==> src/rtl/min_query_sched.sv <==
// Round-robin query scheduler with a tag pipeline that matches min results.
// Define MIN_QUERY_SCHED_STATS_EN to build the issue/conflict counters.
module min_query_sched #(
  parameter int NUM_REQ   = 4,
  parameter int ADDR_SIZE = 22,
  parameter int CNT_SIZE  = 32,
  parameter int PIPE_LAT  = 3
) (
  input  logic                          clk,
  input  logic                          rst,
  input  logic                          enable,
  input  logic                          flush_req,
  output logic                          flush_done,
  input  logic [NUM_REQ-1:0]            req_valid,
  input  logic [NUM_REQ*ADDR_SIZE-1:0]  req_addr,
  output logic [NUM_REQ-1:0]            req_ready,
  output logic                          issue_valid,
  output logic [ADDR_SIZE-1:0]          issue_addr,
  output logic                          query_rst_n,
  input  logic                          min_valid,
  input  logic [ADDR_SIZE-1:0]          min_addr,
  input  logic [CNT_SIZE-1:0]           min_cnt,
  output logic [NUM_REQ-1:0]            resp_valid,
  output logic [ADDR_SIZE-1:0]          resp_addr,
  output logic [CNT_SIZE-1:0]           resp_cnt,
  output logic                          busy,
  output logic                          err,
  output logic [31:0]                   stat_issued,
  output logic [31:0]                   stat_conflict
);

  localparam int IW = (NUM_REQ > 1) ? $clog2(NUM_REQ) : 1;
  localparam int FW = $clog2(PIPE_LAT + 1) + 1;
  localparam int L  = PIPE_LAT - 1;

  typedef enum logic [1:0] {IDLE, RUN, FLUSH} state_t;

  state_t               state, state_nxt;
  logic [IW-1:0]        ptr, gnt_idx, issue_idx;
  logic                 gnt_any, hs, flush_go, fl_last;
  logic                 chk_en, hit, err_ev;
  logic [FW-1:0]        fl_cnt;
  logic [ADDR_SIZE-1:0] gnt_addr;
  logic [PIPE_LAT-1:0]  tag_v;
  logic [IW-1:0]        tag_idx  [PIPE_LAT];
  logic [ADDR_SIZE-1:0] tag_addr [PIPE_LAT];

  assign flush_go    = flush_req && (state != FLUSH);
  assign fl_last     = (state == FLUSH) && (fl_cnt == FW'(PIPE_LAT));
  assign query_rst_n = (state != FLUSH);
  assign busy        = (state == FLUSH) | issue_valid | (|tag_v);

  always_comb begin
    state_nxt = state;
    unique case (state)
      IDLE:    if (enable) state_nxt = RUN;
      RUN:     if (!enable) state_nxt = IDLE;
      FLUSH:   if (fl_last) state_nxt = IDLE;
      default: state_nxt = IDLE;
    endcase
    if (flush_go) state_nxt = FLUSH;
  end

  // first valid requester at or after ptr, wrapping
  always_comb begin
    int j;
    j         = 0;
    gnt_any   = 1'b0;
    gnt_idx   = '0;
    req_ready = '0;
    for (int i = 0; i < NUM_REQ; i++) begin
      j = int'(ptr) + i;
      if (j >= NUM_REQ) j = j - NUM_REQ;
      if (!gnt_any && req_valid[j]) begin
        gnt_any = 1'b1;
        gnt_idx = IW'(j);
      end
    end
    if (state == RUN && !flush_req && gnt_any)
      req_ready[gnt_idx] = 1'b1;
  end

  assign hs       = |(req_valid & req_ready);
  assign gnt_addr = req_addr[gnt_idx*ADDR_SIZE +: ADDR_SIZE];

  // results landing while a flush starts or runs are dropped silently
  assign chk_en = (state != FLUSH) && !flush_req;
  assign hit    = min_valid && tag_v[L] && (min_addr == tag_addr[L]);
  assign err_ev = (min_valid != tag_v[L]) ||
                  (min_valid && tag_v[L] && (min_addr != tag_addr[L]));

  always_ff @(posedge clk) begin
    if (rst) begin
      state       <= IDLE;
      ptr         <= '0;
      fl_cnt      <= '0;
      flush_done  <= 1'b0;
      issue_valid <= 1'b0;
      issue_addr  <= '0;
      issue_idx   <= '0;
      tag_v       <= '0;
      for (int i = 0; i < PIPE_LAT; i++) begin
        tag_idx[i]  <= '0;
        tag_addr[i] <= '0;
      end
      resp_valid  <= '0;
      resp_addr   <= '0;
      resp_cnt    <= '0;
      err         <= 1'b0;
    end else begin
      state      <= state_nxt;
      flush_done <= fl_last;
      fl_cnt     <= (state == FLUSH) ? fl_cnt + 1'b1 : '0;
      if (hs)
        ptr <= (int'(gnt_idx) == NUM_REQ - 1) ? '0 : gnt_idx + 1'b1;
      issue_valid <= hs;
      issue_addr  <= hs ? gnt_addr : '0;
      issue_idx   <= hs ? gnt_idx : '0;
      for (int i = PIPE_LAT - 1; i > 0; i--) begin
        tag_v[i]    <= tag_v[i-1];
        tag_idx[i]  <= tag_idx[i-1];
        tag_addr[i] <= tag_addr[i-1];
      end
      tag_v[0]    <= issue_valid;
      tag_idx[0]  <= issue_idx;
      tag_addr[0] <= issue_addr;
      if (flush_go || state == FLUSH) tag_v <= '0;
      resp_valid <= '0;
      resp_addr  <= '0;
      resp_cnt   <= '0;
      if (chk_en && hit) begin
        resp_valid[tag_idx[L]] <= 1'b1;
        resp_addr              <= min_addr;
        resp_cnt               <= min_cnt;
      end
      if (chk_en && err_ev) err <= 1'b1;
    end
  end

`ifdef MIN_QUERY_SCHED_STATS_EN
  logic [31:0] n_iss, n_cfl;

  always_ff @(posedge clk) begin
    if (rst || flush_go) begin
      n_iss <= '0;
      n_cfl <= '0;
    end else begin
      if (hs && n_iss != '1) n_iss <= n_iss + 1'b1;
      if (state == RUN && $countones(req_valid) > 1 && n_cfl != '1)
        n_cfl <= n_cfl + 1'b1;
    end
  end

  assign stat_issued   = n_iss;
  assign stat_conflict = n_cfl;
`else
  assign stat_issued   = '0;
  assign stat_conflict = '0;
`endif

endmodule

==> config.mk <==
export PLATFORM = ihp-sg13g2
export DESIGN_NAME = min_query_sched
export DESIGN_NICKNAME = d
export VERILOG_FILES = /design/src/rtl/min_query_sched.sv
export SDC_FILE = /design/constraint.sdc
export NUM_CORES = 1
export LEC_CHECK = 0
export BUFFER_PORTS_ARGS = -buffer_cell sg13g2_buf_1
export CAP_MARGIN = 20
export CORE_ASPECT_RATIO = 1.1
export CORE_MARGIN = 18
export CORE_UTILIZATION = 53
export CTS_CLUSTER_DIAMETER = 30
export CTS_CLUSTER_SIZE = 8
export DETAILED_ROUTE_END_ITERATION = 8
export GPL_TIMING_DRIVEN = 0
export PLACE_DENSITY = 0.87
export REMOVE_ABC_BUFFERS = 1
export SYNTH_ARGS = -nofsm -noshare
export SYNTH_HDL_FRONTEND = slang
export SYNTH_SLANG_ARGS = --single-unit
==> constraint.sdc <==
create_clock -name clk -period 2.8 [get_ports clk]
set_input_delay 0.14 -clock clk [delete_from_list [all_inputs] [get_ports clk]]
set_output_delay 0.14 -clock clk [all_outputs]
set_load 0.05 [all_outputs]
==> flow_summary.json, run 1 <==
{
  "status": "finished, violations left",
  "violations": "fanout limit",
  "num_antenna_cells": 0,
  "fin_area_um2": 18200,
  "antenna_found_initial": 0,
  "post-route-util_pct": 77.7,
  "dr.first_iter.drc_count": 291,
  "vias": 5521,
  "cts_sinks": 167,
  "finalHoldViolCount": 0,
  "hold_class": "primary input to flip-flop",
  "area_growth_pct": 41.7,
  "worstMarginPinSlew_ps": 498,
  "power.total_uw": 6070,
  "start_kind": "flip-flop",
  "synth_common_cells": "167 x dfrbpq_1, 88 x buf_1, 86 x nor2b_1",
  "cpPeakStageDelay_ps": 250,
  "yosysSeqAreaShare_pct": 63.6,
  "setup_slack_ps": 673,
  "path_clk_slew_ps": 30,
  "yosysMostFrequentCell": "dfrbpq_1",
  "yosys_warnings": 3,
  "cp_common_cell": "buf_1",
  "yosys.area.top_type_share_pct": 63.6,
  "p_leak_uw": 0.462,
  "drc": 0,
  "grt.busiest_layer": "Metal2",
  "use_metal2_pct": 27.7,
  "via_per_inst": 4.78,
  "holdWs_ps": 44.8,
  "cp_num_cells": 8,
  "place_area_um2": 15800,
  "cp_data_required_time_ps": 2660,
  "start_util_pct": 54.8,
  "grt_pass1_vias": 5720,
  "period_minus_slack_ps": 2130,
  "crit_type": "flip-flop to primary output",
  "cts_hold_buf": 56,
  "grt.metal3_usage_pct": 14.5,
  "critPathArrivalTime_ps": 1990,
  "power_density_nw_per_um2": 333,
  "portBuffers": 239,
  "syn_area_per_cell_um2": 20.6,
  "preCtsSetupSlack_ps": 660,
  "hpwl_mm": 20.6,
  "totalWireLength_mm": 28.2,
  "overflow": 0,
  "peakVddDrop_mv": 7.18,
  "clockPowerShare_pct": 40.5,
  "grt_max_degree": 17,
  "critPathMaxFanout": 8,
  "finalSetupViolCount": 0,
  "fp.dieW_um": 185,
  "rsz0062_at_grt": "no",
  "skew_ps": 5.51,
  "rr_worst_depth": 8,
  "p_switching_uw": 994,
  "grt_first_pass_wirelength_mm": 42.0,
  "wl_metal3_mm": 11.6,
  "drv_fanout": 1,
  "clockBufferDepth": 3,
  "cts_setup_buffers": 0,
  "die_h_um": 199,
  "worstSetupEndpointType": "primary output",
  "finalCritPeriodShare_pct": 76.0,
  "wl_metal2_mm": 15.6,
  "gp_congestion": 0.650,
  "first_pass_iters": 4,
  "detail_route.wl_per_cell_um": 24.4,
  "syn-instance-count": 623,
  "use_metal4_pct": 0.318,
  "slowest_stage": "buf_1",
  "synth_area_leaders": "dfrbpq_1 64%, nor2b_1 6.1%, buf_1 5.0%",
  "synth_cell_type_count": 30,
  "syn_area_um2": 12900,
  "coreArea_um2": 23500,
  "path_cells": "nand2b_1, a21oi_1, buf_1, buf_1, nor2_1, buf_1, and3_1, buf_1",
  "slew_headroom_pct": 80.2,
  "layout.nets": 1301,
  "combPwrFrac_pct": 6.0,
  "io_pins": 304,
  "synth_flop_cell": "dfrbpq_1",
  "cts_tree": "built",
  "seqPwrFrac_pct": 53.5,
  "wl_metal4_um": 967,
  "synth_seq_cells": 167,
  "hold_depth": 4,
  "clock_latency_ps": 360,
  "fmaxAchievable_mhz": 470,
  "cts_resized": 0,
  "drive_gt1_share_pct": 4.42,
  "grtUsageTotal_pct": 10.2,
  "cap_violations": 0,
  "htreeDepth": 5,
  "crit_buf_inv": 4,
  "crit_family": "buffers and inverters",
  "internal_power_uw": 5070,
  "cts_made_buffers": 49,
  "die-area_um2": 36800,
  "antenna_left": 0,
  "tap_cells": 0,
  "rows": 42,
  "fillers": 917,
  "cts_root_buf": "buf_8",
  "post-synth-top-area-cell": "dfrbpq_1",
  "swShare_pct": 16.4,
  "drv_slew": 0
}
==> cell usage in the layout (no fill, tap or decap), types with 13 or more instances in the layout <==
cell type | netlist | routed
o21ai_1 | 25 | 25
dfrbpq_1 | 167 | 167
xor2_1 | 15 | 15
tielo | 1 | 64
inv_1 | 9 | 16
nand3b_1 | 23 | 23
buf_1 | 88 | 296
nor2b_1 | 86 | 86
nor3_1 | 13 | 13
a21o_1 | 24 | 24
tiehi | 1 | 167
a221oi_1 | 23 | 23
and2_1 | 57 | 57
mux2_1 | 22 | 22
buf_16 | 0 | 16
dlygate4sd3_1 | 0 | 56
buf_8 | 6 | 33
==> layout make-up <==
class	count	area [µm²]	share of cell area, %
Clock inverter	7	38.1	0.209
Tie cell	231	1680	9.19
Timing Repair Buffer	352	3060	16.8
Sequential cell	167	8180	44.9
Multi-Input combinational cell	340	3720	20.4
Inverter	9	49.0	0.269
Clock buffer	49	1500	8.25
==> power groups by stage <==
stage / clock, µW / sequential (µW) / combinational (µW)
2_1_floorplan: 0 / 3280 / 197
5_1_grt: 2600 / 3240 / 392
3_3_place_gp: 0 / 3270 / 284
4_1_cts: 2480 / 3250 / 348
3_5_place_dp: 0 / 3270 / 297
6_report: 2460 / 3250 / 362
==> worst min-delay path: cells and delay by family <==
family	cells	cell delay, ps
compound gates	2	140
simple gates	1	40
buf+inv	1	50
==> metrics by stage <==
step / TNS [ps] / std cells
floorplan: -172 / 747
global placement: -48460 / 986
detailed placement: 0 / 1043
CTS: 0 / 1155
global route: 0 / 1155
finish: 0 / 1155
==> routing by layer <==
metal	share of wire, %	up-vias
Metal5	0	-
Metal1	-	2994
Metal2	55	2380
Metal3	41	147
Metal4	3.4	0
==> kinds of logic after synthesis <==
family	share of synthesized area (%)
buf+inv	7.35
other cells	0.113
mux	3.10
compound gates	6.94
flops	63.6
xor+xnor	2.26
simple gates	16.6
==> state kept, by name, summed over array words and instances, names as in the netlist <==
register and cells:
issue_valid 1, tag_idx 6, resp_valid 4, tag_v 3, state 2, err 1
flush_done 1, fl_cnt 3, ptr 2, issue_idx 2, resp_cnt 32, issue_addr 22
tag_addr 66, resp_addr 22
==> path summary, 6_finish.rpt <==
path | start | to | slack (ps)
max | ptr[0] | req_ready[2] | 670
min reg2reg | tag_addr[0][25] | tag_addr[0][47] | 250
min | req_addr[55] | issue_addr[11] | 40
max reg2reg | tag_addr[0][45] | resp_addr[2] | 1070
(Power assumes the default switching activity.)
==> run 2: changes to the inputs <==
--- a/config.mk
+++ b/config.mk
@@ -9,12 +9,12 @@
 export CAP_MARGIN = 20
 export CORE_ASPECT_RATIO = 1.1
 export CORE_MARGIN = 18
-export CORE_UTILIZATION = 53
+export CORE_UTILIZATION = 45
 export CTS_CLUSTER_DIAMETER = 30
 export CTS_CLUSTER_SIZE = 8
 export DETAILED_ROUTE_END_ITERATION = 8
 export GPL_TIMING_DRIVEN = 0
-export PLACE_DENSITY = 0.87
+export PLACE_DENSITY = 0.78
 export REMOVE_ABC_BUFFERS = 1
 export SYNTH_ARGS = -nofsm -noshare
 export SYNTH_HDL_FRONTEND = slang
==> constraint.sdc (replaced) <==
create_clock -name clk -period 1.7 [get_ports clk]
set_input_delay 0.085 -clock clk [delete_from_list [all_inputs] [get_ports clk]]
set_output_delay 0.085 -clock clk [all_outputs]
set_load 0.05 [all_outputs]
==> run 2 against run 1 <==
The flow still finishes with violations (fanout limit). Hold slack got worse by 26 ps. Die area rose by 14%. Clock skew rose by 0.96 ps. Critical path type is now flip-flop to flip-flop. Critical endpoint is now issue_addr[5]. Largest cell class unchanged. Largest power group unchanged. Highest routed layer is now Metal5.
==> flow_summary.json, run 2 (synthesis results as in run 1) <==
{
  "io_pins": 304,
  "clock_latency_ps": 370,
  "hpwl_mm": 21.0,
  "largest_reg_flops": 66,
  "dp_cells": 1041,
  "overflow": 0,
  "skew_ps": 6.46,
  "critPathArrivalTime_ps": 1860,
  "final_common_cell": "buf_1",
  "worstSetupEndpointType": "flip-flop",
  "crit_buf_inv": 5,
  "p_leak_uw": 0.688,
  "die_h_um": 213,
  "slowest_stage": "buf_1",
  "drv_fanout": 1,
  "use_metal4_pct": 1.19,
  "die-area_um2": 42100,
  "num_antenna_cells": 0,
  "fin_cells": 1230,
  "grt_first_pass_wirelength_mm": 46.1,
  "slew_headroom_pct": 86.9,
  "violations": "fanout limit",
  "finalSetupViolCount": 0,
  "cp_data_required_time_ps": 1950,
  "grtUsageTotal_pct": 9.86,
  "hold_class": "primary input to flip-flop",
  "antenna_found_initial": 0,
  "crit_type": "flip-flop to flip-flop",
  "holdWs_ps": 18.3,
  "critPathMaxFanout": 8,
  "mostFrequentLayoutCells": "281 x buf_1, 167 x tiehi, 165 x dfrbpq_1",
  "start_kind": "flip-flop",
  "antenna_left": 0,
  "cap_violations": 0,
  "fmaxAchievable_mhz": 621,
  "finalHoldViolCount": 0,
  "use_metal2_pct": 26.1,
  "cts_tree": "built",
  "first_pass_iters": 4,
  "crit_family": "buffers and inverters",
  "reg_top3": "tag_addr x66, resp_cnt x32",
  "gp_congestion": 0.607,
  "vias": 5939,
  "rows": 46,
  "dr.first_iter.drc_count": 333,
  "cts_made_buffers": 49,
  "timing.setup.tns_ps": 0,
  "drv_slew": 0,
  "cts_sinks": 167,
  "finalCritPeriodShare_pct": 94.8,
  "clockBufferDepth": 3,
  "tap_cells": 0,
  "period_minus_slack_ps": 1610,
  "coreArea_um2": 28000,
  "totalWireLength_mm": 31.6,
  "detail_route.wl_per_cell_um": 25.7,
  "status": "finished, violations left",
  "path_clk_slew_ps": 30,
  "post-route-util_pct": 70.0,
  "cpPeakStageDelay_ps": 230,
  "cts_root_buf": "buf_8",
  "start_util_pct": 46.0,
  "htreeDepth": 5,
  "power_density_nw_per_um2": 517,
  "area_growth_pct": 52.1,
  "grt.busiest_layer": "Metal2",
  "top_register": "tag_addr",
  "via_per_inst": 4.83,
  "worstMarginPinSlew_ps": 329,
  "peakVddDrop_mv": 6.69,
  "path_cells": "nand2b_1, a21oi_2, buf_8, buf_2, buf_2, nor2_2, buf_1, buf_1, mux2_1, a21o_1",
  "grt.metal3_usage_pct": 13.8,
  "grt_max_degree": 17,
  "grt_pass1_vias": 6155,
  "drc": 0,
  "layout.nets": 1376,
  "drive_gt1_share_pct": 6.99,
  "fp.dieW_um": 197,
  "portBuffers": 239
}
==> run 2: cell types whose count changed in the layout (fill, tap and decap cells not counted), sizes merged <==
| cell | before | now |
|---|---|---|
| dlygate4sd3 | 56 | 121 |
| buf | 345 | 355 |
==> run 2: final cells by class <==
type,count,area [µm²]
Timing Repair Buffer,427,4340
Multi-Input combinational cell,340,3770
Tie cell,231,1680
Clock buffer,49,1500
Inverter,9,49.0
Clock inverter,7,38.1
Fill cell,1192,8400
Sequential cell,167,8180
==> run 2: repair_timing <==
item / in CTS / in global routing
endpoints found under the setup margin: 40 / 46
setup buffers: 6 / 8
hold buffers: 118 / 3
resized for setup: 31 / 16
hold endpoints to repair: 78 / 3
pin swaps: 4 / 5
==> run 2: worst min-delay path, cell delays in order <==
cell	delay (ps)
buf_1	50
mux2_1	90
a21o_1	100
==> run 2: per-stage QoR <==
stage	total power, µW	setup slack [ps]	area (µm²)
4_1_cts	10100	0.596	19400
2_1_floorplan	5720	-1220	13600
3_5_place_dp	5890	-226	15800
5_1_grt	10400	-5.08	19600
6_report	10100	88.5	19600
3_3_place_gp	5870	-2000	15400
==> run 2: report_power, final <==
group	internal (µW)	switching, µW
Combinational	313	414
Clock	2800	1250
Sequential	5340	5.21
Total	8450	1670
==> run 2: per-layer routing <==
| metal | vias to the layer above | routed length (µm) |
|---|---|---|
| Metal4 | 6 | 1810 |
| Metal3 | 211 | 12900 |
| Metal5 | - | 13 |
| Metal2 | 2583 | 16800 |
| Metal1 | 3139 | - |
==> run 2: path summary, 6_finish.rpt <==
check,slack (ps),start,end,depth (start not counted)
min reg2reg,250,tag_idx[0][0],tag_idx[0][2],1
max reg2reg,90,ptr[0],issue_addr[5],10
min,20,req_addr[70],issue_addr[4],3
max,90,ptr[0],issue_addr[5],10
==> run 3: changes to the inputs <==
--- a/config.mk
+++ b/config.mk
@@ -9,12 +9,12 @@
 export CAP_MARGIN = 20
 export CORE_ASPECT_RATIO = 1.1
 export CORE_MARGIN = 18
-export CORE_UTILIZATION = 45
+export CORE_UTILIZATION = 50
 export CTS_CLUSTER_DIAMETER = 30
 export CTS_CLUSTER_SIZE = 8
 export DETAILED_ROUTE_END_ITERATION = 8
 export GPL_TIMING_DRIVEN = 0
-export PLACE_DENSITY = 0.78
+export PLACE_DENSITY = 0.82
 export REMOVE_ABC_BUFFERS = 1
 export SYNTH_ARGS = -nofsm -noshare
 export SYNTH_HDL_FRONTEND = slang
==> constraint.sdc (replaced) <==
create_clock -name clk -period 1.5 [get_ports clk]
set_input_delay 0.075 -clock clk [delete_from_list [all_inputs] [get_ports clk]]
set_output_delay 0.075 -clock clk [all_outputs]
set_load 0.05 [all_outputs]
==> run 3 against run 2 <==
Critical path type is now flip-flop to primary output. Clock-buffer cell count unchanged. Wire length is essentially flat. Sequential share of layout area down 0.38 points. The run ends with fanout limit, setup timing unresolved. Non-clock buffer count decreased by 2.
==> flow_summary.json, run 3 (synthesis results as in run 1) <==
{
  "period_minus_slack_ps": 1540,
  "crit_type": "flip-flop to primary output",
  "post-route-util_pct": 77.8,
  "worstSetupEndpointType": "primary output",
  "htreeDepth": 5,
  "top_layer_used": "Metal5",
  "mostFrequentLayoutCells": "275 x buf_1, 167 x tiehi, 165 x dfrbpq_1",
  "slowest_stage": "dfrbpq_2",
  "cts_made_buffers": 49,
  "critPathArrivalTime_ps": 1460,
  "final_common_cell": "buf_1",
  "swShare_pct": 16.3,
  "crit_buf_inv": 4,
  "cts_root_buf": "buf_8",
  "seqPwrFrac_pct": 52.9,
  "grt_pass1_vias": 6299,
  "antenna_found_initial": 0,
  "start_util_pct": 50.7,
  "finalCritPeriodShare_pct": 103,
  "layout.nets": 1374,
  "fin_cells": 1228,
  "slew_headroom_pct": 86.3,
  "fillers": 932,
  "path_cells": "nand2_2, a221oi_1, buf_2, buf_8, nand2b_2, buf_8, and3_1, buf_8",
  "die-area_um2": 38600,
  "power.total_uw": 11500,
  "die_h_um": 204,
  "skew_ps": 6.86,
  "portBuffers": 239,
  "finalHoldViolCount": 0,
  "wl_metal3_mm": 12.9,
  "drv_fanout": 1,
  "internal_power_uw": 9580,
  "cp_common_cell": "buf_8",
  "holdWs_ps": 4.73,
  "overflow": 0,
  "vias": 6011,
  "wl_metal4_mm": 1.63,
  "cpPeakStageDelay_ps": 210,
  "top_register": "tag_addr",
  "tap_cells": 0,
  "area_growth_pct": 53.5,
  "clockPowerShare_pct": 39.9,
  "fmaxAchievable_mhz": 650,
  "wl_metal2_mm": 17.1,
  "clock_latency_ps": 360,
  "rsz0062_at_grt": "yes",
  "cp_data_required_time_ps": 1420,
  "fin_area_um2": 19700,
  "path_clk_slew_ps": 30,
  "start_kind": "flip-flop",
  "largest_reg_flops": 66,
  "antenna_left": 0,
  "hold_class": "primary input to flip-flop",
  "dr.first_iter.drc_count": 358,
  "rows": 44,
  "io_pins": 304,
  "via_per_inst": 4.89,
  "fp.dieW_um": 189,
  "grt_first_pass_wirelength_mm": 47.4,
  "reg_top3": "tag_addr x66, resp_cnt x32",
  "gp_congestion": 0.628,
  "violations": "fanout limit, setup timing",
  "peakVddDrop_mv": 6.63,
  "hpwl_mm": 20.8,
  "combPwrFrac_pct": 7.3,
  "num_antenna_cells": 0,
  "cts_sinks": 167,
  "drc": 0,
  "p_leak_uw": 0.533,
  "place_area_um2": 15800,
  "grtUsageTotal_pct": 10.9,
  "cts_tree": "built",
  "first_pass_iters": 5,
  "dp_cells": 1041,
  "critPathMaxFanout": 5,
  "cap_violations": 0,
  "setup_slack_ps": -38.4,
  "p_switching_uw": 1870,
  "grt_max_degree": 17,
  "worstMarginPinSlew_ps": 343,
  "detail_route.wl_per_cell_um": 25.7,
  "finalSetupViolCount": 5,
  "totalWireLength_mm": 31.6,
  "crit_family": "buffers and inverters",
  "clockBufferDepth": 3,
  "coreArea_um2": 25400,
  "drv_slew": 0,
  "power_density_nw_per_um2": 580,
  "status": "finished, violations left",
  "drive_gt1_share_pct": 8.06
}
==> run 3: layout make-up <==
type / instances / area [µm²] / area share, %
multi-input combinational: 340 / 3790 / 19.2
inverter: 9 / 49.0 / 0.248
clock inverter: 7 / 38.1 / 0.193
timing repair buffer: 425 / 4500 / 22.8
tie: 231 / 1680 / 8.49
sequential: 167 / 8180 / 41.5
clock buffer: 49 / 1500 / 7.62
==> run 3: power groups by stage <==
stage	combinational [µW]	clock (µW)	sequential, µW
5_1_grt	890	4810	6060
2_1_floorplan	367	0	6120
6_report	831	4570	6060
3_5_place_dp	559	0	6110
4_1_cts	780	4630	6060
3_3_place_gp	536	0	6110
==> run 3: path summary, 6_finish.rpt <==
kind | startpoint | to | slack, ps | depth (start not counted)
worst min-delay path | rst | tag_idx[0][2] | 5 | 3
worst min register to register | tag_addr[0][25] | tag_addr[0][47] | 250 | 1
worst max-delay path | ptr[1] | req_ready[0] | -40 | 8
worst max register to register | ptr[0] | issue_addr[14] | -10 | 10
==> run 3: worst register-to-register path: stages (launching register included) <==
cell and delay (ps):
dfrbpq_2 200, nand2b_1 100, a21oi_2 80, buf_4 90
buf_8 80, buf_8 80, nor2_2 120, buf_8 110
buf_1 190, mux2_1 220, a21o_1 130
==> run 3: metal layers <==
| metal | track usage, % | vias to the layer above |
|---|---|---|
| Metal4 | 0.581 | 2 |
| Metal5 | 0 | - |
| Metal3 | 15.3 | 234 |
| Metal1 | - | 3135 |
| Metal2 | 29.4 | 2640 |
==> run 3: stage by stage <==
step / TNS, ps / worst slack [ps]
after floorplan: -55230 / -1410
after global placement: -168100 / -2160
after detailed placement: -20830 / -453
after CTS: -17.6 / -14.1
after global routing: -1140 / -129
final: -113 / -38.4
==> run 3: timing repair <==
| action | 4_1_cts | 5_1_grt |
|---|---|---|
| endpoints found under the setup margin | 72 | 59 |
| endpoints found under the hold margin | 79 | 1 |
| gates resized for setup | 56 | 31 |
| setup buffers | 11 | 8 |
| pin swaps | 4 | 6 |
| hold buffers | 115 | 1 |
